**src/rtl/oam_dma_controller.sv**
```systemverilog
// oam_dma_controller: copies one 256-byte CPU page to the OAM data port 16'h2004.
// Define OAM_DMA_ALIGN_EN to add the read/write parity alignment cycle.
module oam_dma_controller (
    input  logic        i_clk,
    input  logic        i_reset_n,
    input  logic        i_clk_en,
    input  logic        i_cpu_rw,
    input  logic [15:0] i_cpu_address,
    input  logic [7:0]  i_cpu_data,
    input  logic [7:0]  i_data,
    output logic        o_rdy,
    output logic        o_bus_owner,
    output logic [15:0] o_address,
    output logic [7:0]  o_data,
    output logic        o_rw,
    output logic        o_busy
);

    localparam logic [15:0] DMA_REG  = 16'h4014;
    localparam logic [15:0] OAM_DATA = 16'h2004;

    typedef enum logic [2:0] {
        IDLE  = 3'd0,
        HALT  = 3'd1,
`ifdef OAM_DMA_ALIGN_EN
        ALIGN = 3'd2,
`endif
        READ  = 3'd3,
        WRITE = 3'd4
    } state_t;

    state_t     state_q;
    state_t     state_d;
    logic [7:0] page_q;
    logic [7:0] idx_q;
    logic [7:0] data_q;
    logic       trigger;

    assign trigger = !i_cpu_rw && (i_cpu_address == DMA_REG);

`ifdef OAM_DMA_ALIGN_EN
    logic parity_q;

    always_ff @(negedge i_clk or negedge i_reset_n) begin
        if (!i_reset_n) begin
            parity_q <= 1'b0;
        end else if (i_clk_en) begin
            parity_q <= ~parity_q;
        end
    end
`endif

    always_ff @(negedge i_clk or negedge i_reset_n) begin
        if (!i_reset_n) begin
            state_q <= IDLE;
        end else if (i_clk_en) begin
            state_q <= state_d;
        end
    end

    always_comb begin
        state_d = state_q;
        unique case (state_q)
            IDLE: begin
                if (trigger) begin
                    state_d = HALT;
                end
            end
            HALT: begin
                // A CPU write cycle cannot be stalled; wait for a read.
                if (i_cpu_rw) begin
`ifdef OAM_DMA_ALIGN_EN
                    state_d = parity_q ? READ : ALIGN;
`else
                    state_d = READ;
`endif
                end
            end
`ifdef OAM_DMA_ALIGN_EN
            ALIGN: begin
                state_d = READ;
            end
`endif
            READ: begin
                state_d = WRITE;
            end
            WRITE: begin
                state_d = (idx_q == 8'hFF) ? IDLE : READ;
            end
            default: begin
                state_d = IDLE;
            end
        endcase
    end

    always_ff @(negedge i_clk or negedge i_reset_n) begin
        if (!i_reset_n) begin
            page_q <= 8'h00;
            idx_q  <= 8'h00;
            data_q <= 8'h00;
        end else if (i_clk_en) begin
            if (state_q == IDLE && trigger) begin
                page_q <= i_cpu_data;
                idx_q  <= 8'h00;
            end
            if (state_q == READ) begin
                data_q <= i_data;
            end
            if (state_q == WRITE) begin
                idx_q <= idx_q + 8'd1;
            end
        end
    end

    always_comb begin
        o_rdy       = 1'b1;
        o_bus_owner = 1'b0;
        o_rw        = 1'b1;
        o_address   = 16'h0000;
        o_data      = 8'h00;
        unique case (state_q)
            IDLE: begin
                o_rdy = 1'b1;
            end
            HALT: begin
                o_rdy = 1'b0;
            end
`ifdef OAM_DMA_ALIGN_EN
            ALIGN: begin
                o_rdy = 1'b0;
            end
`endif
            READ: begin
                o_rdy       = 1'b0;
                o_bus_owner = 1'b1;
                o_address   = {page_q, idx_q};
            end
            WRITE: begin
                o_rdy       = 1'b0;
                o_bus_owner = 1'b1;
                o_rw        = 1'b0;
                o_address   = OAM_DATA;
                o_data      = data_q;
            end
            default: begin
                o_rdy = 1'b1;
            end
        endcase
    end

    assign o_busy = (state_q != IDLE);

endmodule

```
**config.mk**
```make
export PLATFORM = asap7
export DESIGN_NAME = oam_dma_controller
export DESIGN_NICKNAME = d
export VERILOG_FILES = /design/src/rtl/oam_dma_controller.sv
export SDC_FILE = /design/constraint.sdc
export NUM_CORES = 1
export LEC_CHECK = 0
export BUFFER_PORTS_ARGS = -buffer_cell BUFx2_ASAP7_75t_R
export CAP_MARGIN = 20
export CORE_ASPECT_RATIO = 0.75
export CORE_MARGIN = 1.2
export CORE_UTILIZATION = 55
export CORNER = TC
export CTS_CLUSTER_SIZE = 8
export DETAILED_ROUTE_END_ITERATION = 12
export GPL_TIMING_DRIVEN = 1
export HOLD_SLACK_MARGIN = 12.0
export PLACE_DENSITY_LB_ADDON = 0.05
export SLEW_MARGIN = 30
export SYNTH_ARGS = -nofsm -noshare
export SYNTH_HDL_FRONTEND = slang
export SYNTH_SLANG_ARGS = --single-unit
```
**constraint.sdc**
```tcl
# times in ps, capacitances in fF
create_clock -name i_clk -period 625 [get_ports i_clk]
set_clock_uncertainty 5 [all_clocks]
set_input_delay 62.5 -clock i_clk [delete_from_list [all_inputs] [get_ports i_clk]]
set_output_delay 62.5 -clock i_clk [all_outputs]
set_load 1 [all_outputs]
```
==> summary.txt, run 1 <==
Slew Limit Fails = 0
sequential share of power = 36.5%
status = finished, violations left
fin nets = 343
Seq cells post-synth = 27
die width = 10.03 µm
Peak VDD IR = 0.002642 V
FF-to-FF End = state_q[0]
failing checks = setup timing
Final Util = 83.14%
post-route antenna net violation count = 0
vias in the first global route = 2,086
Mapped Area = 23.98 µm²
worst-skew pair later-pin latency = 70 ps
Hold Startpoint = idx_q[4]
clock buffer depth = 2
via density per instance = 5.882
via count = 2,035
slew margin rel. = 63.29%
slowest stage cell, crit path = DFFASRHQNx1
final hold viol count = 0
Rows = 20
GRT Residual Overflow = 0
M2 Use GR = 16.79%
Worst path max stage delay = 68 ps
fillers = 203
number of detailed-route iterations in the first pass = 3
worst-path fanout max = 9
Setup crit start kind = register
Initial Utilization = 58.75%
DP Wirelength = 361.6 µm
gpl congestion = 0.5251
reg2reg setup slack = 334 ps
critical path cell sequence = BUFx3 > OR3x1 > BUFx6f > OAI21x1 > BUFx3
1st-iter DRT viols = 29
CTS tree = built
sw frac = 43.70%
crit path kind = reg2out
TritonCTS Buffers = 3
Int Pwr = 147.7 µW
Worst Setup Slack, final = -20.46 ps
most common cell after layout, fill and taps aside = INVx1
Most common cell on crit path = BUFx3
Die H = 8.119 µm
min-delay worst type = reg2reg
FF-to-FF path depth = 5
# port buffers = 63
Reg area = 10.24 µm²
RSZ-0062 raised after global routing = yes
Worst EP required = 558 ps
H-tree depth = 1
antenna cell count = 0
Worst Path Arrival = 578 ps
sw power = 114.7 µW
M3 GRT Util = 13.96%
largest net degree at the start of global routing = 28
Pleak = 29.30 nW
first-pass GRT wire length = 878 µm
final routed wire length divided by cell count = 1.512 µm
ratio of cells with drive above 1 in the final layout = 39.54%
Root Buffer = BUFx2
die area = 81.39 µm²
Hold-fix buffers, CTS = 0
WL final = 523 µm
hold depth = 1
post-synthesis cell count = 182
Area growth, synth to finish = 41.52%
DR DRC count = 0
busiest grt layer = M2
Seq/Total Area, Yosys = 42.67%
MaxCap Viol Count = 0
clk sinks = 27
P per Cell Area = 7731 nW/µm²
# IOs = 64
combinational fraction of design power = 47.2%
Placement Setup Slack = 19.00 ps
synthesized area per cell = 0.1318 µm²
CTS clk-pin slew, worst paths = 16 ps
Core Box Area = 40.82 µm²
most frequent cells in the layout = INVx1, BUFx3, BUFx2
Final setup viols = 27
M4 Use GR = 5.773%
CP Capture Type = primary output
Clk pwr share = 16.4%
reg2reg start = idx_q[0]
Netlist cell types = 25
total track usage = 8.167%
Hold Path Sink = idx_q[4]
Worst Max-Slew Pin Slew = 117.5 ps
area of the multi-input gates = 11.82 µm²
Warnings, synthesis = 1
[synth_stat cells]
master	n	area, µm²
OR5x1	1	0.1166
BUFx4f	1	0.1166
NOR2x2	1	0.1458
INVx1	26	1.137
NOR2x1	24	2.100
OR3x1	7	0.6124
OR2x2	4	0.3499
OA211x2	1	0.1166
OR4x1	6	0.6124
AOI21x1	3	0.3499
AND3x1	2	0.1750
TIEHIx1	1	0.04374
BUFx3	4	0.3499
OAI21x1	12	1.400
AO22x2	1	0.1458
OA21x2	19	1.939
NAND2x1	14	1.225
AO21x1	14	1.225
NOR3x1	1	0.1604
BUFx2	5	0.3645
BUFx6f	3	0.4374
OAI22x1	3	0.4374
AND2x2	1	0.08748
DFFASRHQNx1	27	10.24
AND4x1	1	0.1021
[worst max-delay path by stage]
stage | from | to | slack (ps) | cells after the start
floorplan | state_q[2] | o_bus_owner | 39 | 5
global placement | i_cpu_address[11] | idx_q[3] | 21 | 6
detailed placement | i_cpu_address[11] | idx_q[2] | 19 | 6
CTS | state_q[0] | o_address[2] | -16 | 5
global route | state_q[0] | o_address[2] | -31 | 6
finish | state_q[0] | o_address[2] | -20 | 5
[through the flow]
stage	cell area [µm²]	instances	hold slack (ps)	TNS (ps)	total power, mW
floorplan	25.12	208	57.65	0	0.1901
global placement	30.02	302	60.87	0	0.2034
detailed placement	30.02	302	62.23	0	0.2045
CTS	33.36	346	61.61	-236.2	0.2548
global route	33.94	346	63.75	-724.8	0.2752
finish	33.94	346	61.39	-404.3	0.2624
[cell families (layout without fill, tap and decap cells)]
| kind of cell | Yosys count | after routing | synth area share (%) |
|---|---|---|---|
| other | 1 | 27 | 0.1824 |
| flip-flops | 27 | 27 | 42.67 |
| buffers and inverters | 39 | 137 | 10.03 |
| AO/OA/AOI/OAI | 53 | 53 | 23.40 |
| AND/OR/NAND/NOR | 62 | 62 | 23.71 |
[per-layer routing]
metal	vias to the layer above	wire length, µm
M1	811	-
M2	1007	169
M3	175	226
M4	42	92
M5	0	34
M6	0	0
M7	-	0
[power by group through the flow]
stage / logic [mW] / clock network (mW) / registers, mW
5_1_grt: 0.130 / 0.0475 / 0.0975
6_report: 0.124 / 0.0430 / 0.0957
2_1_floorplan: 0.0941 / 0.0102 / 0.0858
3_5_place_dp: 0.0988 / 0.0102 / 0.0955
3_3_place_gp: 0.0980 / 0.0102 / 0.0952
4_1_cts: 0.119 / 0.0426 / 0.0932
[what timing repair did]
| item | in CTS | in global routing |
|---|---|---|
| setup buffers | 12 | 0 |
| endpoints found under the setup margin | 27 | 27 |
| pin swaps | 0 | 2 |
| cloned | 2 | 0 |
| gates resized for setup | 37 | 12 |
[sequential cells by signal, indices dropped and copies added, names as in the netlist]
name / flops
data_q: 8
state_q: 3
idx_q: 8
page_q: 8
[final cells by class]
class	instances	share of cell area (%)
tie cells	27	3.479
clock buffers	3	0.6443
multi-input cells	115	34.84
clock inverters	28	3.608
well taps	40	3.436
flip-flops and latches	27	30.15
inverters	25	3.308
repair buffers	81	20.53
[critical path, delay by kind of cell (launching register included)]
family | cells | cell delay, ps
compound gates | 1 | 14
buf+inv | 3 | 75
flops | 1 | 68
simple gates | 1 | 37
(Power assumes the default switching activity.)
==> inputs of run 2 (changes only) <==
--- a/config.mk
+++ b/config.mk
@@ -16,6 +16,7 @@
 export GPL_TIMING_DRIVEN = 1
 export HOLD_SLACK_MARGIN = 12.0
 export PLACE_DENSITY_LB_ADDON = 0.05
+export RECOVER_POWER = 100
 export SLEW_MARGIN = 30
 export SYNTH_ARGS = -nofsm -noshare
 export SYNTH_HDL_FRONTEND = slang
==> run 2 against run 1 <==
  * The run still ends with setup timing unresolved
  * Worst hold slack unchanged
  * Critical path depth stayed put
  * Largest power group unchanged
  * Core utilization about the same
  * Final area is essentially flat
  * Final cell count did not move
==> summary.txt, run 2 (same netlist as run 1, synthesis figures left out) <==
Setup crit start kind = register
crit path kind = reg2out
status = finished, violations left
slowest stage cell, crit path = DFFASRHQNx1
Final Util = 83.11% (about the same)
ratio of cells with drive above 1 in the final layout = 39.54% (unchanged)
most common cell after layout, fill and taps aside = INVx1
H-tree depth = 1 (unchanged)
critical path cell sequence = BUFx3 > OR3x1 > BUFx6f > OAI21x1 > BUFx3
Pleak = 29.23 nW (-0.23%)
number of detailed-route iterations in the first pass = 3 (unchanged)
WL final = 523 µm (unchanged)
via count = 2,035 (unchanged)
vias in the first global route = 2,086 (unchanged)
Worst EP required = 558 ps (about the same)
min-delay worst type = reg2reg
RSZ-0062 raised after global routing = yes
clk sinks = 27 (unchanged)
1st-iter DRT viols = 29 (unchanged)
final routed wire length divided by cell count = 1.512 µm (unchanged)
Die H = 8.119 µm (unchanged)
post-route antenna net violation count = 0 (unchanged)
CTS clk-pin slew, worst paths = 16 ps (about the same)
Top Registers = data_q: 8 flops, idx_q: 8 flops, page_q: 8 flops
Worst Max-Slew Pin Slew = 117.5 ps (+0.02553 ps)
total track usage = 8.167% (unchanged)
Worst Path Arrival = 578 ps (about the same)
final hold viol count = 0 (unchanged)
CTS tree = built
first-pass GRT wire length = 878 µm (unchanged)
worst-path fanout max = 9 (unchanged)
Slew Limit Fails = 0 (unchanged)
Final setup viols = 27 (unchanged)
Rows = 20 (unchanged)
Worst path max stage delay = 68 ps (about the same)
antenna cell count = 0 (unchanged)
DP Wirelength = 361.6 µm (unchanged)
reg2reg setup slack = 334 ps (about the same)
MaxCap Viol Count = 0 (unchanged)
Worst Setup Slack, final = -20.45 ps (+0.01040 ps)
Placed Instance Area = 30.02 µm² (unchanged)
Core Box Area = 40.82 µm² (unchanged)
Hold WS = 61.39 ps (unchanged)
die width = 10.03 µm (unchanged)
Peak VDD IR = 0.002642 V (about the same)
slew margin rel. = 63.28% (about the same)
Finished Cell Area = 33.93 µm² (about the same)
CP Capture Type = primary output
Root Buffer = BUFx2
Initial Utilization = 58.75% (unchanged)
Area growth, synth to finish = 41.46% (about the same)
largest net degree at the start of global routing = 28 (unchanged)
clock buffer depth = 2 (unchanged)
Pwr Total = 262.4 µW (about the same)
# IOs = 64 (unchanged)
die area = 81.39 µm² (unchanged)
most frequent cells in the layout = INVx1, BUFx2, BUFx3
DR DRC count = 0 (unchanged)
Most common cell on crit path = BUFx3
worst-skew pair later-pin latency = 70 ps (about the same)
failing checks = setup timing
gpl congestion = 0.5251 (unchanged)
P per Cell Area = 7734 nW/µm² (about the same)
TritonCTS Buffers = 3 (unchanged)
GRT Residual Overflow = 0 (unchanged)
fin nets = 343 (unchanged)
via density per instance = 5.882 (unchanged)
# port buffers = 63 (unchanged)
-- run 2: changes by cell type in the layout (fill, tap and decap cells not counted) --
cell   change
BUFx3      -1
BUFx2      +1
-- run 2: final timing paths --
kind                           endpoint        from  depth (start not counted)
max reg2reg                  state_q[0]    idx_q[0]                          5
max in group asynchronous    state_q[1]   i_reset_n                          1
min                            idx_q[4]    idx_q[4]                          1
min in group asynchronous     page_q[3]   i_reset_n                          1
min reg2reg                    idx_q[4]    idx_q[4]                          1
max                        o_address[2]  state_q[0]                          5
-- run 2: worst max-delay path, delay by kind of cell (launching register included) --
kind,cells,cell delay (ps)
buffers and inverters,3,75
DFF,1,68
and+or+nand+nor,1,37
AOI/OAI and AO/OA,1,14
-- run 2: per-layer routing --
metal  wire length [µm]  vias to the layer above  global-route usage, %
M4                   92                       42                  5.773
M7                    0                        -                      0
M2                  169                     1007                  16.79
M3                  226                      175                  13.96
M5                   34                        0                  4.283
M1                    -                      811                      -
M6                    0                        0                      0
-- run 2: report_power, final --
part           switching (mW)  internal [mW]
Sequential             0.0261         0.0696
Combinational          0.0586         0.0651
Clock                  0.0300         0.0130
-- run 2: cell type report --
cell class | count | area, µm²
clock inverters | 28 | 1.225
tie cells | 27 | 1.181
clock buffers | 3 | 0.2187
flip-flops and latches | 27 | 10.24
well taps | 40 | 1.166
inverters | 25 | 1.123
repair buffers | 81 | 6.955
fillers | 204 | 6.896
multi-input cells | 115 | 11.82
-- run 2: per-stage QoR --
| stage | setup TNS, ps | cells | worst slack [ps] |
|---|---|---|---|
| floorplan | 0 | 208 | 39.23 |
| global placement | 0 | 302 | 20.57 |
| detailed placement | 0 | 302 | 19.00 |
| CTS | -236.2 | 346 | -15.65 |
| global route | -724.8 | 346 | -31.15 |
| finish | -404.0 | 346 | -20.45 |
-- run 2: timing repair --
| item | in CTS | in global routing |
|---|---|---|
| hold buffers | 0 | 0 |
| setup endpoints to repair | 27 | 27 |
| gates cloned | 2 | 0 |
| pin swaps | 0 | 2 |
| setup buffers | 12 | 0 |
| resized for setup | 37 | 12 |
==> inputs of run 3 (changes only) <==
--- a/config.mk
+++ b/config.mk
@@ -17,6 +17,7 @@
 export HOLD_SLACK_MARGIN = 12.0
 export PLACE_DENSITY_LB_ADDON = 0.05
 export RECOVER_POWER = 100
+export SKIP_LAST_GASP = 1
 export SLEW_MARGIN = 30
 export SYNTH_ARGS = -nofsm -noshare
 export SYNTH_HDL_FRONTEND = slang
==> run 3 against run 2 <==
  * The run still ends with setup timing unresolved
  * Register-to-register slack gained 3 ps
  * Sequential cell count did not move
  * Highest routed layer unchanged
  * Critical path depth did not move
  * Sequential power is 0.4% lower
  * Worst setup slack gained 0.39 ps
  * Via count about the same
  * First-iteration DRC count up 41%
  * Clock power about the same
  * Combinational power about the same
  * Largest cell class unchanged
  * Critical path type unchanged
  * Sequential share of layout area up 0.29 points
  * Global-route usage unchanged
==> summary.txt, run 3 (same netlist as run 1, synthesis figures left out) <==
Setup crit start kind = register
ratio of cells with drive above 1 in the final layout = 39.22% (-0.33 points)
slew margin rel. = 62.79% (-0.49 points)
setup TNS = -353.5 ps (+50.53 ps)
Peak VDD IR = 0.002537 V (-4.0%)
gpl congestion = 0.5251 (unchanged)
GRT Residual Overflow = 0 (unchanged)
Hold-fix buffers, CTS = 0 (unchanged)
min-delay worst type = reg2reg
RSZ-0062 raised after global routing = yes
DR DRC count = 0 (unchanged)
most common cell after layout, fill and taps aside = BUFx2
Worst path max stage delay = 67 ps (about the same)
worst-skew pair later-pin latency = 71 ps (about the same)
WL final = 529 µm (+1.1%)
final hold viol count = 0 (unchanged)
Worst EP required = 558 ps (about the same)
CTS clk-pin slew, worst paths = 17 ps (about the same)
fin nets = 343 (unchanged)
post-route antenna net violation count = 0 (unchanged)
Worst Setup Slack, final = -20.06 ps (+0.3861 ps)
Slew Limit Fails = 0 (unchanged)
Final setup viols = 25 (-7.4%)
Root Buffer = BUFx2
Pwr Total = 260.3 µW (-0.79%)
vias in the first global route = 2,076 (-0.48%)
H-tree depth = 1 (unchanged)
total track usage = 8.167% (unchanged)
# port buffers = 63 (unchanged)
CP bufs+invs = 3 (unchanged)
fillers = 210 (+2.9%)
Pleak = 28.04 nW (-4.1%)
slowest stage cell, crit path = DFFASRHQNx1
Worst Path Arrival = 578 ps (about the same)
TritonCTS Buffers = 3 (unchanged)
Top Registers = data_q: 8 flops, idx_q: 8 flops, page_q: 8 flops
Area growth, synth to finish = 40.12%
worst-path fanout max = 9 (unchanged)
most frequent cells in the layout = BUFx2, INVx1, DFFASRHQNx1, TIEHIx1, BUFx3
number of detailed-route iterations in the first pass = 2 (-1)
largest net degree at the start of global routing = 28 (unchanged)
DP Wirelength = 361.6 µm (unchanged)
crit path kind = reg2out
area of the multi-input gates = 11.77 µm² (-0.49%)
# IOs = 64 (unchanged)
Worst Max-Slew Pin Slew = 119.1 ps (+1.576 ps)
Core Box Area = 40.82 µm² (unchanged)
via count = 2,036 (+0.049%)
final routed wire length divided by cell count = 1.529 µm (+1.1%)
1st-iter DRT viols = 41 (+41%)
Initial Utilization = 58.75% (unchanged)
failing checks = setup timing
first-pass GRT wire length = 878 µm (unchanged)
antenna cell count = 0 (unchanged)
Die H = 8.119 µm (unchanged)
CP Capture Type = primary output
Placement Setup Slack = 19.00 ps (unchanged)
Top delay family on crit path = buffers and inverters
Rows = 20 (unchanged)
P per Cell Area = 7746 nW/µm² (+0.16%)
via density per instance = 5.884 (about the same)
CTS tree = built
clk sinks = 27 (unchanged)
MaxCap Viol Count = 0 (unchanged)
reg2reg setup slack = 337 ps (+3 ps)
Reg area = 10.24 µm² (unchanged)
clock buffer depth = 2 (unchanged)
die area = 81.39 µm² (unchanged)
die width = 10.03 µm (unchanged)
critical path cell sequence = BUFx3 > OR3x1 > BUFx6f > OAI21x1 > BUFx2
status = finished, violations left
## run 3: path summary, 6_finish.rpt
path | start | endpoint | depth (start not counted)
hold reg to reg | idx_q[4] | idx_q[4] | 1
setup reg to reg | state_q[0] | data_q[7] | 6
hold / removal | idx_q[4] | idx_q[4] | 1
min in group asynchronous | i_reset_n | page_q[3] | 1
setup / recovery | state_q[0] | o_address[2] | 5
max in group asynchronous | i_reset_n | page_q[2] | 1
## run 3: cell type report
type,count,share of cell area [%]
inverters,25,3.341
well taps,40,3.471
flip-flops and latches,27,30.46
repair buffers,81,19.91
tie cells,27,3.514
clock buffers,3,0.6508
multi-input cells,115,35.01
clock inverters,28,3.644
## run 3: repair_timing
action,CTS,global route
hold endpoints to repair,0,0
setup endpoints to repair,27,27
pin swaps,0,0
setup buffers,12,0
cloned,2,0
resized for setup,20,10
## run 3: layer usage
metal / up-vias / GRT usage (%) / wire, µm
M7: - / 0 / 0
M1: 811 / - / -
M2: 1025 / 16.88 / 178
M3: 159 / 13.89 / 235
M6: 0 / 0 / 0
M5: 0 / 4.283 / 34
M4: 41 / 5.773 / 81
## run 3: report_power, final
| part | total, mW | switching, mW | leakage (nW) | internal [mW] |
|---|---|---|---|---|
| sequential | 0.0953 | 0.0257 | 4.65 | 0.0696 |
| combinational | 0.122 | 0.0587 | 22.5 | 0.0632 |
| clock | 0.0432 | 0.0302 | 0.921 | 0.0130 |
## run 3: stage by stage
| step | hold slack [ps] | area, µm² | instances | utilization (%) |
|---|---|---|---|---|
| 2_1_floorplan | 57.65 | 25.12 | 208 | - |
| 3_3_place_gp | 60.87 | 30.02 | 302 | 73.54 |
| 3_5_place_dp | 62.23 | 30.02 | 302 | 73.54 |
| 4_1_cts | 61.61 | 33.11 | 346 | 81.11 |
| 5_1_grt | 63.75 | 33.61 | 346 | 82.32 |
| 6_report | 61.79 | 33.61 | 346 | 82.32 |
